`src/rtl/gen_sp_ram.sv`:
```
// gen_sp_ram: single-port synchronous RAM with configurable read pipeline, write-port read mode and built-in clear sequencer
module gen_sp_ram #(
  parameter int DATA_W = 6,
  parameter int ADDR_W = 8,
  parameter int READ_MODE = 0,
  parameter int WRITE_MODE = 0,
  parameter int CLEAR_ON_RESET = 1,
  parameter logic [DATA_W-1:0] CLEAR_VAL = '0
) (
  input  logic              clk,
  input  logic              reset,
  input  logic              ce,
  input  logic              oce,
  input  logic              wre,
  input  logic [ADDR_W-1:0] ad,
  input  logic [DATA_W-1:0] din,
  input  logic              clr,
  output logic              busy,
  output logic [DATA_W-1:0] dout
);
  localparam int DEPTH = 1 << ADDR_W;
  typedef enum logic {RUN, CLEAR} state_t;
  state_t state, state_d;
  logic [ADDR_W-1:0] cnt, wa;
  logic [DATA_W-1:0] mem [DEPTH];
  logic [DATA_W-1:0] s1, s2, rd_data, wd;
  logic clearing, we;
  assign clearing = state == CLEAR;
  assign busy = clearing;
  assign we = !reset && (clearing || (ce && wre));
  assign wa = clearing ? cnt : ad;
  assign wd = clearing ? CLEAR_VAL : din;
  assign rd_data = mem[ad];
  assign dout = READ_MODE == 1 ? s2 : s1;
  always_comb begin
    state_d = clearing ? (cnt == '1 ? RUN : CLEAR) : (clr ? CLEAR : RUN);
  end
  always_ff @(posedge clk) begin
    if (reset) begin
      state <= CLEAR_ON_RESET != 0 ? CLEAR : RUN;
      cnt <= '0;
    end else begin
      state <= state_d;
      if (clearing) cnt <= cnt + 1'b1;
    end
  end
  always_ff @(posedge clk) begin
    if (we) mem[wa] <= wd;
  end
  // stage-1 samples the array before this edge's write lands
  always_ff @(posedge clk) begin
    if (reset) s1 <= '0;
    else if (!clearing && ce)
      s1 <= !wre ? rd_data : WRITE_MODE == 1 ? din : WRITE_MODE == 2 ? rd_data : s1;
  end
  always_ff @(posedge clk) begin
    if (reset) s2 <= '0;
    else if (oce) s2 <= s1;
  end
endmodule

```
`config.mk`:
```
export PLATFORM = asap7
export DESIGN_NAME = gen_sp_ram
export DESIGN_NICKNAME = d
export VERILOG_FILES = /design/src/rtl/gen_sp_ram.sv
export SDC_FILE = /design/constraint.sdc
export NUM_CORES = 1
export LEC_CHECK = 0
export BUFFER_PORTS_ARGS = -buffer_cell BUFx3_ASAP7_75t_R
export CAP_MARGIN = 20
export CORE_UTILIZATION = 55
export CORNER = TC
export DETAILED_ROUTE_END_ITERATION = 10
export PLACE_DENSITY = 0.73
export SLEW_MARGIN = 10
export SYNTH_ARGS = -nofsm -noshare
export SYNTH_HDL_FRONTEND = slang
export SYNTH_SLANG_ARGS = --single-unit
```
`constraint.sdc`:
```
# times in ps, capacitances in fF
create_clock -name clk -period 410 [get_ports clk]
set_clock_uncertainty 20 [all_clocks]
set_input_delay 0 -clock clk [delete_from_list [all_inputs] [get_ports clk]]
set_output_delay 0 -clock clk [all_outputs]
set_load 1 [all_outputs]
```
==> impl_metrics.env, run 1 <==
export IMPL_detailed_place_hpwl_um=17270
export IMPL_post_synthesis_instance_total=8286
export IMPL_count_of_tritonroute_iterations_in_the_first_routing_pass=6
export IMPL_initial_core_util_pct=55.38
export IMPL_insertedDiodeCount=0
export IMPL_fin_crit_ps=415.7
export IMPL_fin_setup_tns_ps=-46.73
export IMPL_synth_area_um2=1063
export IMPL_placement_rows=162
export IMPL_critical_path_startpoint_type="flip-flop"
export IMPL_wirelength_um=26130
export IMPL_drt_iter0_drc=1952
export IMPL_drtAntennaViolNets=0
export IMPL_period_share_pct=101.4
export IMPL_insertion_delay_ps=106
export IMPL_critPathMaxFanout=25
export IMPL_slew_violations=0
export IMPL_pwr_density_cell_nw_per_um2=8209
export IMPL_p_leak_nw=1153
export IMPL_maximum_number_of_pins_on_one_net_before_global_route_repair=81
export IMPL_postSynthAreaPerCell_um2=0.1283
export IMPL_cts_htree_levels=3
export IMPL_numClockSinks=1551
export IMPL_tritoncts_clock_tree="built"
export IMPL_asyncSetResetFlopFracSynth_pct=0
export IMPL_most_frequent_cell_after_synthesis="DFFHQNx1"
export IMPL_synth_top_area_share_pct=42.53
export IMPL_design_power_total_w=0.009211
export IMPL_postSynth_topFlopCell="DFFHQNx1"
export IMPL_setup_slack_ps=-5.694
export IMPL_post_drt_wl_per_cell_um=3.039
export IMPL_grt_pass1_vias=64283
export IMPL_synth_seq_area_share_pct=42.53
export IMPL_post_synth_num_cell_types=36
export IMPL_count_of_endpoints_failing_hold_in_the_final_timing_report=0
export IMPL_violations="setup timing"
export IMPL_required_ps=471
export IMPL_gpl_final_weighted_congestion=0.6063
export IMPL_nets=8148
export IMPL_yosys_top_cells_count="DFFHQNx1 (1551), AO21x1 (1311), NAND2x1 (1054)"
export IMPL_setup_worst_path_end_class="flip-flop"
export IMPL_vias=74105
export IMPL_final_hold_worst_slack_ps=15.76
export IMPL_yosys_register_bits=1551
export IMPL_cts_buffer_depth=3
export IMPL_layout_core_utilization_pct=58.43
export IMPL_leftover_overflow_at_the_end_of_global_routing=0
export IMPL_cts_root_buf="BUFx16f"
export IMPL_die_width_um=45.97
export IMPL_grt_util_all_layers_pct=14.45
export IMPL_irDropWorstVdd_mv=5.314
export IMPL_tightestPinTransition_ps=177.4
export IMPL_grt_first_pass_wirelength_um=38300
export IMPL_fmax_mhz=2406
export IMPL_min_delay_path_class="input pin to flip-flop"
export IMPL_pre_cts_slack_ps=-1.479
export IMPL_layout_drive_gt1_share_pct=30.11
export IMPL_drc=0
export IMPL_ys_warnings_count=1
export IMPL_tritoncts_num_buffers=82
export IMPL_status="finished with violations"
export IMPL_cap_violations=0
export IMPL_flow_area_growth_from_synthesis_pct=5.515
export IMPL_timing_final_setup_violations=14
export IMPL_worst_setup_path_type="flip-flop to flip-flop"
export IMPL_chipHeight_um=45.97
export IMPL_cell_type_contributing_the_most_total_cell_area_after_synthesis="DFFHQNx1"
export IMPL_routed_via_density=8.621
export IMPL_syn_nets=8306
export IMPL_grt_setup_unrepaired="yes"
export IMPL_floorplan_io_pins=27
export IMPL_clkTransAtPathRegs_ps=17
export IMPL_filler_cell_count=9316
export IMPL_slew_headroom_pct=44.57
export IMPL_worstPathArrival_ps=477
export IMPL_ys_top_cells_by_area="DFFHQNx1 (43%), AO21x1 (11%), NAND2x1 (8.7%)"
export IMPL_core_area_um2=1920
export IMPL_port_buffers=25
export IMPL_dieArea_um2=2113
-- timing repair --
item	CTS	global route
setup buffers	0	3
hold endpoints to repair	838	0
pin swaps	0	1
gates resized for setup	2	34
endpoints found under the setup margin	2	263
hold buffers	67	0
-- state kept, by name, summed over array words and instances (netlist names) --
name / flops
mem: 1536
cnt: 8
dout: 6
busy: 1
-- worst max-delay path, stage by stage, from the launching register on --
cell and delay, ps:
DFFHQNx1 64, BUFx6f 37, OR3x1 35, NAND2x1 32, BUFx6f 28, AND2x2 53, NAND2x1 62, NAND2x1 24
OA21x2 24
-- placed cells by master (no fill, tap or decap), drive strengths merged, types with 99 or more instances in the layout --
cell type  instances
DFFHQN          1551
AO21            1311
NAND2           1055
NOR2             875
OA21             693
BUF              648
OA211            478
INV              430
AND2             310
OR2              174
AND3             172
OAI21             99
-- power by group --
| part | switching [W] | internal (W) | leakage, nW |
|---|---|---|---|
| sequential | 0.0000273 | 0.00453 | 330 |
| combinational | 0.000345 | 0.000290 | 750 |
| clock | 0.00162 | 0.00240 | 72.7 |
| total | 0.00199 | 0.00722 | 1150 |
-- final timing paths --
path,start,end,slack [ps],depth (start not counted)
setup reg to reg,busy$_SDFF_PP1_,mem[106][4]$_DFFE_PP_,-6,8
setup / recovery,busy$_SDFF_PP1_,mem[106][4]$_DFFE_PP_,-6,8
hold reg to reg,mem[75][2]$_DFFE_PP_,mem[75][2]$_DFFE_PP_,32,1
hold / removal,clr,busy$_SDFF_PP1_,16,8
-- per-stage QoR --
step / cells / cell area (µm²)
after detailed placement: 8380 / 1069
after global routing: 8596 / 1122
final: 8596 / 1122
after floorplan: 8286 / 1063
after global placement: 8380 / 1069
after CTS: 8593 / 1120
-- per-layer routing --
metal  wire length (µm)  share of wire, %  track usage (%)
M2                 9372                36            34.96
M4                 3662                14            4.464
M3                12440                48            28.79
M5                  552               2.1            2.136
M7                   54              0.21           0.2301
M6                   42              0.16           0.1664
-- layout make-up --
cell class | instances | area (µm²) | share of cell area, %
Inverter | 407 | 18.02 | 1.606
Sequential cell | 1551 | 452.3 | 40.31
Multi-Input combinational cell | 5560 | 537.4 | 47.89
Clock inverter | 24 | 2.508 | 0.2235
Timing Repair Buffer | 526 | 56.61 | 5.045
Clock buffer | 122 | 43.43 | 3.871
Tap cell | 406 | 11.84 | 1.055
-- logic make-up after synthesis --
| family | after synthesis | synth area share [%] |
|---|---|---|
| buffers and inverters | 1175 | 7.131 |
| AO/OA/AOI/OAI | 2866 | 28.06 |
| AND/OR/NAND/NOR | 2692 | 22.25 |
| XOR/XNOR | 2 | 0.03016 |
| flip-flops | 1551 | 42.53 |
(Power assumes the default switching activity.)
==> inputs of run 2 (changes only) <==
PLACE_DENSITY = unset   (was 0.73)
PLACE_DENSITY_LB_ADDON = 0.08   (was unset)
==> run 2 against run 1 <==
  * The flow still finishes with violations (setup timing)
  * Routed wire length increased by 4.3%
  * Die area unchanged
  * Via count increased by 0.88%
  * Core utilization increased by 0.66 points
  * Critical path depth unchanged
  * Sequential share of layout area decreased by 0.45 points
  * Count of clock-buffer cells in the layout increased by 15
  * Flip-flop and latch count unchanged
  * Worst hold slack improved by 5.0 ps
==> impl_metrics.env, run 2 (same netlist as run 1, synthesis figures left out) <==
export IMPL_chipHeight_um=45.97
export IMPL_wl_m4_um=3119
export IMPL_multiInputGateArea_um2=536.6
export IMPL_whs_path_depth=7
export IMPL_seq_power_share_pct=48.6
export IMPL_slew_violations=0
export IMPL_required_ps=471
export IMPL_post_dp_cell_area_um2=1080
export IMPL_placement_rows=162
export IMPL_pwr_density_cell_nw_per_um2=8259
export IMPL_critical_path_max_stage_delay_ps=67
export IMPL_power_switching_w=0.002008
export IMPL_number_of_flip_flops_under_the_largest_register_name=1536
export IMPL_port_buffers=25
export IMPL_routedLengthm2_um=10550
export IMPL_insertedDiodeCount=0
export IMPL_register_cell_area_after_layout_um2=452.3
export IMPL_flow_area_growth_from_synthesis_pct=6.710
export IMPL_tritoncts_num_buffers=84
export IMPL_min_delay_path_class="input pin to flip-flop"
export IMPL_status="finished with violations"
export IMPL_grt_util_all_layers_pct=15.00
export IMPL_setup_worst_path_end_class="flip-flop"
export IMPL_worst_setup_path_type="flip-flop to flip-flop"
export IMPL_highest_signal_layer="M6"
export IMPL_leftover_overflow_at_the_end_of_global_routing=0
export IMPL_detailed_place_hpwl_um=18240
export IMPL_fin_setup_tns_ps=-2.528
export IMPL_cts_root_buf="BUFx16f"
export IMPL_critPathMaxFanout=20
export IMPL_filler_cell_count=9797
export IMPL_drtAntennaViolNets=0
export IMPL_final_cell_mix="DFFHQNx1 (1551), AO21x1 (1311), NAND2x1 (1045)"
export IMPL_cell_breakdown_of_the_critical_path="INVx2 > AO21x1 > AND3x1 > BUFx6f > AND2x2 > NAND2x1 > BUFx3 > AOI21x1"
export IMPL_pre_cts_slack_ps=-8.447
export IMPL_layout_drive_gt1_share_pct=30.74
export IMPL_dieArea_um2=2113
export IMPL_tightestPinTransition_ps=255.7
export IMPL_count_of_tritonroute_iterations_in_the_first_routing_pass=4
export IMPL_clkTransAtPathRegs_ps=20
export IMPL_period_share_pct=100.3
export IMPL_count_of_endpoints_failing_hold_in_the_final_timing_report=0
export IMPL_r2r_worst_path_cells=8
export IMPL_nets=8246
export IMPL_cap_violations=0
export IMPL_initial_core_util_pct=55.38
export IMPL_gpl_final_weighted_congestion=0.6057
export IMPL_setup_slack_ps=-1.370
export IMPL_p_clk_share_pct=44.4
export IMPL_tritoncts_clock_tree="built"
export IMPL_irDropWorstVdd_mv=4.961
export IMPL_layout_core_utilization_pct=59.10
export IMPL_m3RoutedLength_um=13090
export IMPL_vias=74757
export IMPL_p_leak_nw=1179
export IMPL_critPathSlowestCell="DFFHQNx1"
export IMPL_numClockSinks=1551
export IMPL_worstPathArrival_ps=472
export IMPL_routed_via_density=8.595
export IMPL_die_width_um=45.97
export IMPL_fmax_mhz=2431
export IMPL_core_area_um2=1920
export IMPL_p_comb_share_pct=7.0
export IMPL_slew_headroom_pct=20.08
export IMPL_largest_reg_by_ff_count="mem"
export IMPL_floorplan_io_pins=27
export IMPL_cts_htree_levels=3
export IMPL_insertion_delay_ps=103
export IMPL_violations="setup timing"
export IMPL_drt_iter0_drc=1898
export IMPL_cts_buffer_depth=3
export IMPL_wirelength_um=27240
export IMPL_grt_pass1_vias=63467
export IMPL_post_drt_wl_per_cell_um=3.131
export IMPL_maximum_number_of_pins_on_one_net_before_global_route_repair=73
export IMPL_power_switching_fraction_pct=21.43
export IMPL_most_common_library_cell_in_the_layout_ignoring_fill_and_taps="DFFHQNx1"
export IMPL_post_route_cell_area_um2=1135
export IMPL_timing_final_setup_violations=3
export IMPL_drc=0
export IMPL_fin_crit_ps=411.4
export IMPL_grt_first_pass_wirelength_um=39260
export IMPL_grt_setup_unrepaired="yes"
export IMPL_cellInternalPower_w=0.007363
export IMPL_critical_path_startpoint_type="flip-flop"
run 2: cell count changes in the layout (fill, tap and decap cells not counted), sizes merged:
cell / before / now
BUF: 648 / 759
INV: 430 / 421
run 2: metrics by stage:
stage	total power [W]	std cells	hold WS (ps)
6_report	0.009373	8698	20.77
4_1_cts	0.009382	8698	3.659
3_3_place_gp	0.005347	8474	17.99
3_5_place_dp	0.005348	8474	18.35
5_1_grt	0.009515	8698	16.97
2_1_floorplan	0.005192	8286	8.391
run 2: worst paths after layout:
kind                       startpoint                    end  slack [ps]
setup reg to reg      busy$_SDFF_PP1_  mem[134][1]$_DFFE_PP_          -1
setup / recovery      busy$_SDFF_PP1_  mem[134][1]$_DFFE_PP_          -1
hold / removal                 din[0]   mem[18][0]$_DFFE_PP_          21
hold reg to reg   mem[7][3]$_DFFE_PP_    mem[7][3]$_DFFE_PP_          33
run 2: worst max-delay path: cells and delay by family (launching register included):
kind,cells,cell delay [ps]
AND/OR/NAND/NOR,3,150
buffers and inverters,3,87
flip-flops,1,67
AO/OA/AOI/OAI,2,52
run 2: final cells by class:
| type | count | share of cell area, % |
|---|---|---|
| timing repair buffer | 622 | 5.995 |
| clock buffer | 137 | 4.097 |
| clock inverter | 15 | 0.1413 |
| multi-input combinational | 5560 | 47.28 |
| inverter | 407 | 1.588 |
| sequential | 1551 | 39.85 |
| tap | 406 | 1.043 |
run 2: what timing repair did:
item | 4_1_cts | 5_1_grt
gates resized for setup | 5 | 19
hold buffers | 72 | 0
pin swaps | 0 | 0
setup buffers | 0 | 0
hold endpoints to repair | 1148 | 0
setup endpoints to repair | 88 | 170
run 2: routing by layer:
metal  vias to the layer above  track usage (%)
M1                       27781                -
M2                       42073            37.42
M3                        4565            30.34
M4                         332            3.462
M5                           6            1.892
M6                           0                0
M7                           -                0
run 2: power groups by stage:
stage,Clock [W],Combinational [W],Sequential (W)
detailed placement,0,0.000638,0.00471
global placement,0,0.000637,0.00471
floorplan,0,0.000484,0.00471
finish,0.00416,0.000656,0.00456
global route,0.00429,0.000675,0.00455
CTS,0.00417,0.000650,0.00457
==> inputs of run 3 (changes only) <==
CELL_PAD_IN_SITES_DETAIL_PLACEMENT = 1   (was unset)
CELL_PAD_IN_SITES_GLOBAL_PLACEMENT = 2   (was unset)
CORE_UTILIZATION = 43   (was 55)
==> run 3 against run 2 <==
  * The run now ends clean
  * Global-route usage down 1.7 points
  * Cell count up 1.5%
  * Clock power about the same
  * Fmax up 2.1%
  * Sequential share of layout area down 0.42 points
  * Core utilization down 12 points
  * Register-to-register slack better by 9 ps
  * Routed wire length up 12%
  * Die area up 27%
  * Worst setup slack better by 8.5 ps
  * Critical path depth up 2
  * Critical endpoint is now mem[247][2]$_DFFE_PP_
  * Largest cell class unchanged
==> impl_metrics.env, run 3 (same netlist as run 1, synthesis figures left out) <==
export IMPL_status="finished clean"
export IMPL_detailed_place_hpwl_um=20660
export IMPL_reg2reg_from="busy$_SDFF_PP1_"
export IMPL_worstPathArrival_ps=475
export IMPL_vias=75496
export IMPL_layout_drive_gt1_share_pct=31.55
export IMPL_period_share_pct=98.26
export IMPL_maximum_number_of_pins_on_one_net_before_global_route_repair=77
export IMPL_drc=0
export IMPL_cts_buffer_depth=3
export IMPL_slew_violations=0
export IMPL_post_route_cell_area_um2=1147
export IMPL_cts_root_buf="BUFx16f"
export IMPL_cap_violations=0
export IMPL_insertedDiodeCount=0
export IMPL_insertion_delay_ps=112
export IMPL_slew_headroom_pct=36.23
export IMPL_post_drt_wl_per_cell_um=3.447
export IMPL_port_buffers=25
export IMPL_clkTransAtPathRegs_ps=17
export IMPL_startpoint="busy$_SDFF_PP1_"
export IMPL_tritoncts_num_buffers=88
export IMPL_most_common_library_cell_in_the_layout_ignoring_fill_and_taps="DFFHQNx1"
export IMPL_initial_core_util_pct=43.32
export IMPL_p_leak_nw=1205
export IMPL_routed_via_density=8.552
export IMPL_tightestPinTransition_ps=204.1
export IMPL_drt_iter0_drc=1782
export IMPL_numClockSinks=1551
export IMPL_critPathMaxFanout=12
export IMPL_cts_htree_levels=3
export IMPL_gpl_final_weighted_congestion=0.5902
export IMPL_wirelength_um=30430
export IMPL_core_area_um2=2455
export IMPL_count_of_tritonroute_iterations_in_the_first_routing_pass=4
export IMPL_pwr_density_cell_nw_per_um2=8190
export IMPL_cp_endpoint="mem[247][2]$_DFFE_PP_"
export IMPL_grt_first_pass_wirelength_um=43210
export IMPL_dieArea_um2=2676
export IMPL_setup_worst_path_end_class="flip-flop"
export IMPL_drtAntennaViolNets=0
export IMPL_required_ps=482
export IMPL_floorplan_io_pins=27
export IMPL_grt_util_all_layers_pct=13.26
export IMPL_grt_setup_unrepaired="yes"
export IMPL_grt_pass1_vias=66781
export IMPL_tritoncts_clock_tree="built"
export IMPL_timing_final_setup_violations=0
export IMPL_worst_setup_path_type="flip-flop to flip-flop"
export IMPL_rrSetupSlack_ps=7
export IMPL_post_dp_cell_area_um2=1091
export IMPL_nets=8318
export IMPL_layout_core_utilization_pct=46.73
export IMPL_placement_rows=183
export IMPL_r2r_worst_path_cells=10
export IMPL_chipHeight_um=51.73
export IMPL_leftover_overflow_at_the_end_of_global_routing=0
export IMPL_count_of_endpoints_failing_hold_in_the_final_timing_report=0
export IMPL_largest_reg_by_ff_count="mem"
export IMPL_irDropWorstVdd_mv=4.539
export IMPL_critical_path_startpoint_type="flip-flop"
export IMPL_fmax_mhz=2482
export IMPL_final_cell_mix="DFFHQNx1 (1551), AO21x1 (1311), NAND2x1 (1038)"
export IMPL_number_of_flip_flops_under_the_largest_register_name=1536
export IMPL_die_width_um=51.73
export IMPL_flow_area_growth_from_synthesis_pct=7.857
export IMPL_fin_crit_ps=402.8
export IMPL_worstReg2RegEnd="mem[247][2]$_DFFE_PP_"
export IMPL_min_delay_path_class="input pin to flip-flop"
[run 3: cell count changes in the layout (fill, tap and decap cells not counted), sizes merged]
cell	before	now
BUF	759	831
CKINVDC	1	0
INV	421	428
[run 3: critical path, cell delays in order, from the launching register on]
cell and delay, ps:
DFFHQNx1 67, INVx2 23, BUFx3 32, OAI21x1 35
AND3x2 48, BUFx6f 29, BUFx3 32, AND3x1 29
BUFx6f 24, NOR2x1 13, AO21x1 23
[run 3: report_power, final]
part | total [W] | internal, W | switching (W) | leakage [nW]
clock | 0.00416 | 0.00249 | 0.00167 | 75.2
sequential | 0.00456 | 0.00453 | 0.0000273 | 330
combinational | 0.000670 | 0.000306 | 0.000364 | 800
total | 0.00939 | 0.00733 | 0.00206 | 1210
[run 3: how the worst min path moves through the flow]
stage | start | to | slack, ps | cells past startpoint
after floorplan | clr | busy$_SDFF_PP1_ | 8 | 2
after detailed placement | reset | busy$_SDFF_PP1_ | 22 | 2
after global routing | din[1] | mem[216][1]$_DFFE_PP_ | 13 | 6
after global placement | reset | busy$_SDFF_PP1_ | 22 | 2
after CTS | din[1] | mem[155][1]$_DFFE_PP_ | 4 | 6
final | din[1] | mem[217][1]$_DFFE_PP_ | 19 | 6
[run 3: through the flow]
stage	std cells	setup WS [ps]	setup TNS [ps]	hold slack [ps]	power (W)
floorplan	8286	30.88	0	8.391	0.005192
global placement	8597	-20.33	-74.85	22.50	0.005366
detailed placement	8597	-20.89	-60.50	22.32	0.005367
CTS	8827	1.421	0	3.710	0.009430
global route	8828	-1.948	-6.964	13.33	0.009568
finish	8828	7.153	0	18.57	0.009394
[run 3: routing by layer]
layer / global-route usage, % / wire (µm) / vias to the layer above
M4: 2.411 / 2215 / 269
M2: 33.40 / 13100 / 44128
M1: - / - / 27931
M6: 0 / 0 / 0
M7: 0 / 0 / -
M3: 27.15 / 14680 / 3168
M5: 1.390 / 434 / 0
[run 3: what timing repair did]
action	4_1_cts	5_1_grt
hold buffers	68	0
cloned	0	0
endpoints found under the setup margin	3	291
endpoints found under the hold margin	1383	0
setup buffers	0	1
resized for setup	2	54
pin swaps	0	1
[run 3: cell type report]
cell class / count / area, µm²
multi-input combinational: 5560 / 538.1
inverter: 407 / 18.05
clock buffer: 141 / 45.90
tap: 458 / 13.36
clock inverter: 21 / 1.939
fill: 15163 / 1308
sequential: 1551 / 452.3
timing repair buffer: 690 / 77.36
